<file path="config.mk">
export PLATFORM = asap7
export DESIGN_NAME = clock_div_ctrl
export DESIGN_NICKNAME = d
export VERILOG_FILES = /design/src/rtl/clock_div_ctrl.sv
export SDC_FILE = /design/constraint.sdc
export NUM_CORES = 1
export LEC_CHECK = 0
export BUFFER_PORTS_ARGS = -buffer_cell BUFx4_ASAP7_75t_R
export CAP_MARGIN = 20
export CORE_MARGIN = 1
export CORE_UTILIZATION = 35
export CORNER = BC
export CTS_CLUSTER_SIZE = 12
export DETAILED_ROUTE_END_ITERATION = 16
export PLACE_DENSITY_LB_ADDON = 0.12
export SETUP_SLACK_MARGIN = 30.0
export SLEW_MARGIN = 20
export SYNTH_ARGS = -nofsm -noshare
export SYNTH_HDL_FRONTEND = slang
export SYNTH_SLANG_ARGS = --single-unit
</file>
<file path="constraint.sdc">
# times in ps, capacitances in fF
create_clock -name clock_in -period 620 [get_ports clock_in]
set_clock_uncertainty 5 [all_clocks]
set_input_delay 124 -clock clock_in [delete_from_list [all_inputs] [get_ports clock_in]]
set_output_delay 124 -clock clock_in [all_outputs]
set_load 0.5 [all_outputs]
</file>
<file path="src/rtl/clock_div_ctrl.sv">
// clock_div_ctrl: programmable clock divider with run/stop/single-step control
// and a debounced step push-button.
module clock_div_ctrl #(
  parameter int CNT_W        = 23,
  parameter int HALF_DEFAULT = 5999999,
  parameter int DB_CYCLES    = 120000
) (
  input  logic             clock_in,
  input  logic             nReset,
  input  logic [1:0]       mode,
  input  logic [CNT_W-1:0] half_period,
  input  logic             load,
  input  logic             step_btn,
  output logic             clock_out,
  output logic             tick,
  output logic             busy
);
  localparam int DB_W = $clog2(DB_CYCLES + 1);
  localparam logic [DB_W-1:0] DB_LAST = DB_W'(DB_CYCLES - 1);
  localparam logic [2:0] IDLE = 3'd0, RUN = 3'd1, STOPPING = 3'd2, STEP_HI = 3'd3, STEP_LO = 3'd4;
  logic [2:0]       state;
  logic [CNT_W-1:0] count, half_reg, cnt_nxt;
  logic [1:0]       sync;
  logic [DB_W-1:0]  db_cnt;
  logic             acc, acc_d, step_evt, phase_end, run_mode;
  assign phase_end = count >= half_reg;
  assign cnt_nxt   = phase_end ? '0 : count + 1'b1;
  assign step_evt  = acc & ~acc_d;
  assign run_mode  = mode == 2'b01;
  assign busy      = state != IDLE;
  always_ff @(posedge clock_in or negedge nReset)
    if (!nReset) begin
      sync   <= '0;
      acc    <= 1'b0;
      acc_d  <= 1'b0;
      db_cnt <= '0;
    end else begin
      sync  <= {sync[0], step_btn};
      acc_d <= acc;
      if (sync[1] == acc) db_cnt <= '0;
      else if (db_cnt == DB_LAST) begin
        acc    <= sync[1];
        db_cnt <= '0;
      end else db_cnt <= db_cnt + 1'b1;
    end
  always_ff @(posedge clock_in or negedge nReset)
    if (!nReset) half_reg <= CNT_W'(HALF_DEFAULT);
    else if (load) half_reg <= half_period;
  always_ff @(posedge clock_in or negedge nReset)
    if (!nReset) begin
      state     <= IDLE;
      count     <= '0;
      clock_out <= 1'b0;
      tick      <= 1'b0;
    end else begin
      tick <= 1'b0;
      case (state)
        IDLE: begin
          count <= '0;
          if (run_mode) state <= RUN;
          else if (mode == 2'b10 && step_evt) begin
            state     <= STEP_HI;
            clock_out <= 1'b1;
            tick      <= 1'b1;
          end
        end
        RUN: begin
          count <= cnt_nxt;
          if (!run_mode && !clock_out) begin
            state <= IDLE;
            count <= '0;
          end else if (phase_end) begin
            clock_out <= ~clock_out;
            tick      <= ~clock_out;
            if (!run_mode) state <= IDLE;
          end else if (!run_mode) state <= STOPPING;
        end
        STOPPING, STEP_HI: begin
          count <= cnt_nxt;
          if (phase_end) begin
            clock_out <= 1'b0;
            state     <= state == STEP_HI ? STEP_LO : IDLE;
          end
        end
        STEP_LO: begin
          count <= cnt_nxt;
          if (phase_end) state <= IDLE;
        end
        default: begin
          state     <= IDLE;
          count     <= '0;
          clock_out <= 1'b0;
        end
      endcase
    end
endmodule

</file>
* Yosys cells after proc, flatten, opt, wreduce, memory -nomap -nowiden
Cells that the tools add are included.
** Operators by class
- $add $sub $neg :: 2
- $lt $le $gt $ge :: 1
- Equality and inequality tests :: 16
- Multiplexer cells :: 26
- Bitwise logic cells :: 5
- Reduce and logical (&&, ||, !) cells :: 11
** Operator list (count)
- 23-bit 2-to-1 mux :: 2
- 23-bit one-hot mux with 2 select lines :: 1
- 17-bit 2-to-1 mux :: 2
- 3-bit 2-to-1 mux :: 9
- 23-bit by 1-bit adder with 23-bit output, second input constant :: 1
- 23-bit >= comparator :: 1
- 17-bit by 1-bit adder with 17-bit output, second input constant :: 1
- 17-bit equality test, second input constant :: 1
- 2-bit != test, second input constant :: 6
- 3-bit one-hot mux with 4 select lines :: 1
- 1-bit 2-to-1 mux :: 9
- 3-bit by 2-bit equality test with 1-bit output, second input constant :: 2
- 3-bit != test, second input constant :: 2
- 6-bit AND reduction :: 1
- 1-bit inverter :: 4
- 1-bit one-hot mux with 4 select lines :: 1
- 4-bit AND reduction :: 1
- 3-bit by 1-bit equality test with 1-bit output, second input constant :: 1
- 3-bit equality test, second input constant :: 1
- 3-bit zero test :: 1
- 3-bit nonzero test :: 1
- 3-bit OR reduction :: 1
- 2-bit by 1-bit equality test with 1-bit output, second input constant :: 1
- 2-bit equality test, second input constant :: 1
- 7 further kinds :: 9
** Storage, ports and cells
- Flip-flop bits (word level) :: 72
- Input port bits :: 29
- Output and inout port bits :: 3
- Word-level logic and storage cells :: 70

* Logic depth before layout (Yosys ltp)
Gate-level depths: netlist of run 1.
- Word-level depth :: 6
- Gate-level depth with buffers :: 9
- Gate-level depth less buffers :: 8

* Worst setup path before layout of run 1
Ideal clock, no wire load.
- Path type :: register to register
- Start point :: register count[0]
- End point :: register count[22]
- Library setup time :: 14.6 ps
- Arrival :: 305.2 ps
- Required time :: 600.4 ps
- Setup slack :: 295.3 ps
- Stages on the path, launching flop included :: 9
- Buffers on the path :: 0
- Clock period less this slack :: 324.7 ps
- Cells stage by stage :: DFFASRHQNx1 > OR5x1 > OR4x2 > OR5x1 > OR5x1 > OR3x2 > OR3x1 > NAND2x1 > AND2x4
** Between the ends
- Longest elaborated chain between the ends :: 4
- Elaborated cells on any way between the ends :: 5
- Classes of those cells :: add/sub (1); order compare (1); mux (3)
** Ends and longest elaborated chain
- start, declared :: RTL line 22 : logic [CNT_W-1:0] count, half_reg, cnt_nxt;
- start signal, assigned :: RTL line 68 : count <= cnt_nxt;
- start signal, assigned :: RTL line 79 : count <= cnt_nxt;
- start signal, assigned :: RTL line 86 : count <= cnt_nxt;
- 23-bit by 1-bit adder with 23-bit output or 23-bit >= comparator (tied branches) :: RTL line 27, 26
- 23-bit 2-to-1 mux (*) :: RTL line 27 : assign cnt_nxt = phase_end ? '0 : count + 1'b1;
- 23-bit 2-to-1 mux :: RTL line 69 : if (!run_mode && !clock_out) begin
- 23-bit one-hot mux with 2 select lines (*) :: RTL line 57 : case (state)
Mark *: on every way between the ends. The rest lies on a longest branch, timed or not.
A chain may end at the register's enable or synchronous reset.

* Final worst setup path of run 1
Same ends and word-level chain as after synthesis.

==> metrics.cfg, run 1 <==
[outcome]
outcome=complete, no violations

[min_path]
path_category_of_the_worst_min_delay_check=register to register

[synth]
synth_top_cell_area_share_pct=49.3
top_ff_cell_synth=DFFASRHQNx1_ASAP7_75t_R
synth_unique_cells=35
syn_area_per_cell_um2=0.148
ys_warn_count=1
synthArstFlopShare_pct=100
yosys.area.top_type=DFFASRHQNx1_ASAP7_75t_R
synth_cells=374
combined_area_of_all_synthesized_cells_um2=55.3
synth-seq-area-share_pct=49.3
ys_seq_elements=72
synth.most_common_cell=DFFASRHQNx1_ASAP7_75t_R
post_synth_most_frequent_cells=DFFASRHQNx1_ASAP7_75t_R, INVx1_ASAP7_75t_R, AND3x1_ASAP7_75t_R
synthTopCellsByArea=DFFASRHQNx1_ASAP7_75t_R, AND3x1_ASAP7_75t_R, NAND2x1_ASAP7_75t_R

[die]
io_pins=32
coreArea_um2=156
die_area_um2=212
core.rowCount=46
chipWidth_um=14.6
floorplan.die.height_um=14.6
initial_core_util_pct=35.6

[cells_and_area]
layout.nets=505
filler_cell_count=800
finish.instance_area_um2=65.2
post_route_cells_drive_above_1_share_pct=23.5
multiInputGateArea_um2=25.2
antenna_cells_inserted=0
area_growth_pct=17.8
ff_latch_area_um2=27.3

[critical_path]
cp.required_ps=649
timing_worst_setup_path_type=register to register
critPathArrivalTime_ps=370
critPathCaptureType=register
cp_max_fo=7
crit_path_start_kind=register

[clock_tree]
cts_buffers=9
hold_buffers=0
max-clock-path-buffers=2
cts.clk_slew.worst_paths_ps=16
clock-sinks=72
cts.repair_timing.setup_buffer_count=0
clock_insertion_delay_at_the_later_pin_of_the_skew_report_ps=48
htreeDepth=3
tritoncts=done
number_of_gates_resized_after_cts=0
clock-root-buffer=BUFx4_ASAP7_75t_R

[drt]
totalWireLength_um=945
via_per_inst=6.15
dr_total_vias=3524
drt_first_pass_iters=3
detail_route.wl_per_cell_um=1.65
antenna_violating_nets_post_route=0
drc=0
first_iter_violations=87

[pwr]
max_rail_drop_vdd_mv=1.74
power.share.switching_pct=33.9
internal-power_uw=228
sum_of_internal_switching_and_leakage_power_uw=346
seq_power_share_pct=41.9
comb_pwr_share_pct=22.9
power.share.clock_pct=35.2
net-switching-power_uw=117
static-leakage-power_uw=0.0304
total_power_divided_by_cell_area_mw_per_mm2=5310

[timing]
timing.final.crit_share_pct=55.0
max_freq_ghz=2.93
setup_repair_after_global_routing_missed_its_margin=false
slew_violations=0
slew-limit-headroom_pct=38.6
fin_ws_ps=279
final-setup-viol-count=0
timing_hold_violations_final=0
tightestPinTransition_ps=197
final.setup.tns_ps=0
layout_min_cycle_time_ps=341

[place]
place.port_buffers=31
pre_cts_slack_ps=283
place_hpwl_um=656
placement.cell_area_um2=63.5
routabilityCongestion=0.536

[grt]
grt_max_degree=73
first_pass_grt_wire_length_um=1570
first_global_vias=3367
overflow=0
global_route.usage.total_pct=5.76

[run]
max_cap_violations=0

-- per-layer routing --
layer | routed length [um] | global-route usage [%]
M2 | 401 | 13.2
M3 | 453 | 10.8
M4 | 56 | 1.79
M5 | 34 | 2.63
M6 | 0 | 0
M7 | 0 | 0
-- cell type report --
cell class | count | share of cell area (%)
clock buffers | 14 | 2.37
clock inverters | 2 | 0.224
inverters | 45 | 3.02
multi-input cells | 245 | 38.7
flip-flops and latches | 72 | 41.9
well taps | 92 | 4.12
tie cells | 72 | 4.83
repair buffers | 31 | 4.85
-- per-stage QoR --
step	hold WS, ps	instances	util [%]
after floorplan	25.8	445	-
after global placement	26.7	557	40.8
after detailed placement	27.1	557	40.8
after CTS	27.3	573	41.9
after global routing	29.1	573	41.9
final	26.9	573	41.9
-- worst max-delay path, stage by stage, from the launching register on --
cell and delay [ps]:
DFFASRHQNx1_ASAP7_75t_R 59, OR5x1_ASAP7_75t_R 48, OR4x2_ASAP7_75t_R 41, OR5x1_ASAP7_75t_R 45, OR5x1_ASAP7_75t_R 45, OR3x2_ASAP7_75t_R 32
OR3x1_ASAP7_75t_R 25, NAND2x1_ASAP7_75t_R 10, AND2x4_ASAP7_75t_R 15
-- path summary, 6_finish.rpt --
| kind | depth (start not counted) | endpoint | from | slack, ps |
|---|---|---|---|---|
| min reg2reg | 1 | sync[1] | sync[0] | 27 |
| min | 1 | sync[1] | sync[0] | 27 |
| min in group asynchronous | 1 | count[5] | nReset | 94 |
| max in group asynchronous | 1 | half_reg[8] | nReset | 429 |
| max reg2reg | 8 | count[22] | count[0] | 279 |
| max | 8 | count[22] | count[0] | 279 |
-- kinds of logic after synthesis --
kind of cell	synth area share, %
simple gates	25.9
flops	49.3
compound gates	13.2
buf+inv	5.01
xor+xnor	5.51
fa+ha+maj	0.949
other cells	0.0791
-- layout by cell type (no fill, tap or decap), drive strengths merged, types with 2 or more instances in the layout --
cell and count:
DFFASRHQN 72, TIEHI 72, INV 47, BUF 45, AND3 40, NAND2 38, AO21 33, NOR2 23
XNOR2 14, OR3 14, OR2 13, AND2 12, OAI21 8, AND4 6, OR5 6, AO22 5
XOR2 5, MAJ 4, OA21 4, OR4 4, OAI22 3, AO221 3, OA211 2, OA22 2
-- power by group through the flow --
stage / sequential, uW / combinational [uW] / clock [uW]
2_1_floorplan: 144 / 66.5 / 0
3_3_place_gp: 148 / 79.0 / 0
3_5_place_dp: 148 / 79.2 / 0
4_1_cts: 145 / 79.6 / 125
5_1_grt: 146 / 83.3 / 130
6_report: 145 / 79.1 / 122
Power figures use the tool's default switching activity.
==> run 2: changes to the inputs <==
Clock period 620 ps to 344 ps, I/O delays scaled along.
==> metrics.cfg, run 2 (synthesized netlist as in run 1, its figures left out) <==
[outcome]
outcome=complete, no violations

[die]
io_pins=32
initial_core_util_pct=35.6
coreArea_um2=156
floorplan.die.height_um=14.6
die_area_um2=212
core.rowCount=46
chipWidth_um=14.6

[place]
place.port_buffers=31
place_hpwl_um=666
routabilityCongestion=0.507
pre_cts_slack_ps=32.0

[cells_and_area]
post_route_cells_drive_above_1_share_pct=25.8
layout.nets=521
layout_common_cells=DFFASRHQNx1_ASAP7_75t_R, TIEHIx1_ASAP7_75t_R, INVx1_ASAP7_75t_R
area_growth_pct=20.8
antenna_cells_inserted=0

[grt]
first_pass_grt_wire_length_um=1570
first_global_vias=3333
global_route.usage.total_pct=5.82
overflow=0
grt_max_degree=73

[drt]
detail_route.wl_per_cell_um=1.66
first_iter_violations=113
drc=0
drt_first_pass_iters=2
totalWireLength_um=974
dr_total_vias=3678
antenna_violating_nets_post_route=0
via_per_inst=6.26

[critical_path]
crit_path_start_kind=register
cp.required_ps=373
critPathMostFrequentCell=OR3x1_ASAP7_75t_R
timing_worst_setup_path_type=register to register
critPathArrivalTime_ps=337
cp_max_fo=5
timing.critical_path.cells=OR5x1 -> OR4x1 -> OR3x1 -> OR3x1 -> OR3x1 -> OR3x1 -> XOR2x2 -> AND2x2
critPathMaxStageDelay_ps=48
critPathCaptureType=register
critPathSlowestCell=DFFASRHQNx1_ASAP7_75t_R

[clock_tree]
cts_buffers=9
tritoncts=done
hold_buffers=0
clock-root-buffer=BUFx4_ASAP7_75t_R
clock_insertion_delay_at_the_later_pin_of_the_skew_report_ps=47
clock-sinks=72
max-clock-path-buffers=2
htreeDepth=3
cts.clk_slew.worst_paths_ps=17

[timing]
max_freq_ghz=3.25
fin_ws_ps=36.5
slew_violations=0
timing_hold_violations_final=0
timing.final.crit_share_pct=89.4
tightestPinTransition_ps=164
slew-limit-headroom_pct=48.8
layout_min_cycle_time_ps=308
setup_repair_after_global_routing_missed_its_margin=false
final-setup-viol-count=0
final.setup.tns_ps=0

[pwr]
static-leakage-power_uw=0.0330
max_rail_drop_vdd_mv=2.77
total_power_divided_by_cell_area_mw_per_mm2=9960

[run]
max_cap_violations=0

[min_path]
path_category_of_the_worst_min_delay_check=primary input to register

==> run 2: layout make-up <==
cell class              count  area, um2
clock inverters             1     0.0729
flip-flops and latches     72       27.3
tie cells                  72       3.15
repair buffers             47       4.56
inverters                  45       1.97
fillers                   812       88.7
multi-input cells         245       25.2
well taps                  92       2.68
clock buffers              14       1.91
==> run 2: layer usage <==
layer  GRT usage, %  up-vias  routed length (um)
M7                0        -                   0
M5             2.44        0                  30
M3             11.0      124                 464
M2             13.3     2100                 422
M1                -     1425                   -
M4             1.93       29                  56
M6                0        0                   0
==> run 2: worst paths after layout <==
| path | start | to | slack (ps) | depth (start not counted) |
|---|---|---|---|---|
| worst min register to register | sync[0] | sync[1] | 27 | 1 |
| max in group asynchronous | nReset | half_reg[20] | 216 | 1 |
| worst max register to register | db_cnt[2] | db_cnt[16] | 36 | 8 |
| worst max-delay path | db_cnt[2] | db_cnt[16] | 36 | 8 |
| worst min-delay path | step_btn | sync[0] | 20 | 1 |
| min in group asynchronous | nReset | half_reg[9] | 40 | 1 |
==> run 2: worst max-delay path, delay by kind of cell, from the launching register on <==
family / cells / cell delay (ps)
xor gates and xnor gates: 1 / 25
and+or+nand+nor: 7 / 215
DFF: 1 / 48
==> run 2: per-stage QoR <==
stage	hold slack, ps	instance area [um2]	cells	total power (uW)	util [%]
5_1_grt	15.3	66.9	588	691	43.0
3_5_place_dp	26.7	63.8	561	416	41.0
2_1_floorplan	25.8	58.4	445	380	-
3_3_place_gp	26.5	63.8	561	416	41.0
4_1_cts	17.5	65.9	577	670	42.4
6_report	19.8	66.9	588	666	43.0
==> run 2: where the power goes <==
group,internal [uW],switching (uW),leakage [uW],total [uW]
clock,142,110,0.00165,252
sequential,231,22.5,0.00765,254
combinational,79.3,80.7,0.0237,160
==> run 2: timing repair <==
item | 4_1_cts | 5_1_grt
setup endpoints to repair | 1 | 2
pin swaps | 0 | 3
setup buffers | 1 | 11
resized for setup | 0 | 0
==> run 3: changes to the inputs <==
Settings changed: CORE_ASPECT_RATIO set to 1.2.
==> metrics.cfg, run 3 (synthesized netlist as in run 1, its figures left out) <==
[critical_path]
cp_max_fo=5
cp.required_ps=373
crit_family=simple AND/OR/NAND/NOR gates
critPathCaptureType=register
worstPathBufferInverterCount=0
crit_path_start_kind=register
critPathMaxStageDelay_ps=55
critPathArrivalTime_ps=337
regToRegSetupSlack_ps=36
critPathSlowestCell=DFFASRHQNx1_ASAP7_75t_R
timing_worst_setup_path_type=register to register
timing.critical_path.cells=OR3x1 -> OR4x2 -> OR5x1 -> OR5x1 -> OR3x2 -> OR3x1 -> NAND2x1 -> AND2x4

[pwr]
total_power_divided_by_cell_area_mw_per_mm2=10100
max_rail_drop_vdd_mv=2.90
comb_pwr_share_pct=23.5
seq_power_share_pct=37.4
net-switching-power_uw=219
sum_of_internal_switching_and_leakage_power_uw=680
power.share.switching_pct=32.1
power.share.clock_pct=39.0
internal-power_uw=462
static-leakage-power_uw=0.0329

[cells_and_area]
post_route_cells_drive_above_1_share_pct=25.8
area_growth_pct=21.4
layout.core_utilization_pct=43.5
antenna_cells_inserted=0
layout.nets=520
layout_common_cells=DFFASRHQNx1_ASAP7_75t_R, TIEHIx1_ASAP7_75t_R, INVx1_ASAP7_75t_R
finish.instance_area_um2=67.2
filler_cell_count=799

[die]
floorplan.die.height_um=15.8
io_pins=32
die_area_um2=213
initial_core_util_pct=35.8
coreArea_um2=155
core.rowCount=50
chipWidth_um=13.5

[grt]
overflow=0
groute.layer.m4.usage_pct=1.87
first_global_vias=3493
global_route.usage.total_pct=5.98
first_pass_grt_wire_length_um=1630
m3_use_gr_pct=12.0
global_route.peak_usage_layer=M2
grt_util_m2_pct=12.8
grt_max_degree=73

[run]
max_cap_violations=0

[timing]
slew_violations=0
max_freq_ghz=3.25
final-setup-viol-count=0
slew-limit-headroom_pct=37.2
layout_min_cycle_time_ps=308
setup_repair_after_global_routing_missed_its_margin=true
timing_hold_violations_final=0
tightestPinTransition_ps=201
final.setup.tns_ps=0
timing.final.crit_share_pct=89.5

[drt]
drc=0
totalWireLength_um=980
dr_wl_m3_um=495
wl_m4_um=50
m2Wirelength_um=393
antenna_violating_nets_post_route=0
drt_first_pass_iters=4
detail_route.wl_per_cell_um=1.64
first_iter_violations=96
via_per_inst=6.16
dr_total_vias=3671

[clock_tree]
cts.clk_slew.worst_paths_ps=17
clock-root-buffer=BUFx4_ASAP7_75t_R
max-clock-path-buffers=2
hold_buffers=0
cts_buffers=9
clock_insertion_delay_at_the_later_pin_of_the_skew_report_ps=47
clock-sinks=72
tritoncts=done
htreeDepth=3

[place]
place_hpwl_um=688
place.port_buffers=31
routabilityCongestion=0.514
placement.cell_area_um2=64.1

[min_path]
path_category_of_the_worst_min_delay_check=primary input to register

[outcome]
outcome=complete, no violations

run 3: final cells by class:
type | instances | area (um2) | share of cell area (%)
Clock buffer | 14 | 1.97 | 2.93
Sequential cell | 72 | 27.3 | 40.6
Clock inverter | 2 | 0.175 | 0.260
Timing Repair Buffer | 46 | 4.48 | 6.66
Tie cell | 72 | 3.15 | 4.69
Multi-Input combinational cell | 245 | 25.2 | 37.6
Inverter | 45 | 1.97 | 2.93
Tap cell | 100 | 2.92 | 4.34
run 3: per-layer routing:
layer | part of all wire [%] | vias to the layer above
M7 | 0 | -
M6 | 0 | 0
M5 | 4.0 | 0
M4 | 5.1 | 35
M3 | 51 | 107
M2 | 40 | 2105
M1 | - | 1424
run 3: worst paths after layout:
check	cells past startpoint	endpoint	from
max	8	count[22]	count[8]
min	1	sync[0]	step_btn
max reg2reg	8	count[22]	count[8]
min reg2reg	1	sync[1]	sync[0]
max in group asynchronous	1	half_reg[20]	nReset
min in group asynchronous	1	half_reg[7]	nReset
run 3: repair_timing:
item / CTS / global route
hold endpoints to repair: 0 / 0
endpoints found under the setup margin: 0 / 2
gates resized for setup: 0 / 0
setup buffers: 0 / 11
run 3: per-stage QoR:
step,instances,setup WS [ps],hold slack (ps)
CTS,585,30.8,17.9
global placement,569,35.4,27.6
detailed placement,569,33.9,28.1
global route,596,28.5,15.6
floorplan,445,32.3,25.8
finish,596,36.0,20.1
run 3: worst reg2reg max path: stages, from the launching register on:
cell and delay [ps]:
DFFASRHQNx1_ASAP7_75t_R 55, OR3x1_ASAP7_75t_R 32, OR4x2_ASAP7_75t_R 39, OR5x1_ASAP7_75t_R 40, OR5x1_ASAP7_75t_R 40, OR3x2_ASAP7_75t_R 33, OR3x1_ASAP7_75t_R 26, NAND2x1_ASAP7_75t_R 11
AND2x4_ASAP7_75t_R 16
run 3: power groups by stage:
stage                     sequential, uW  combinational [uW]  clock (uW)
after global routing                 256                 168         282
after CTS                            256                 156         272
after global placement               261                 155           0
final                                255                 160         266
after detailed placement             261                 155           0
after floorplan                      260                 120           0
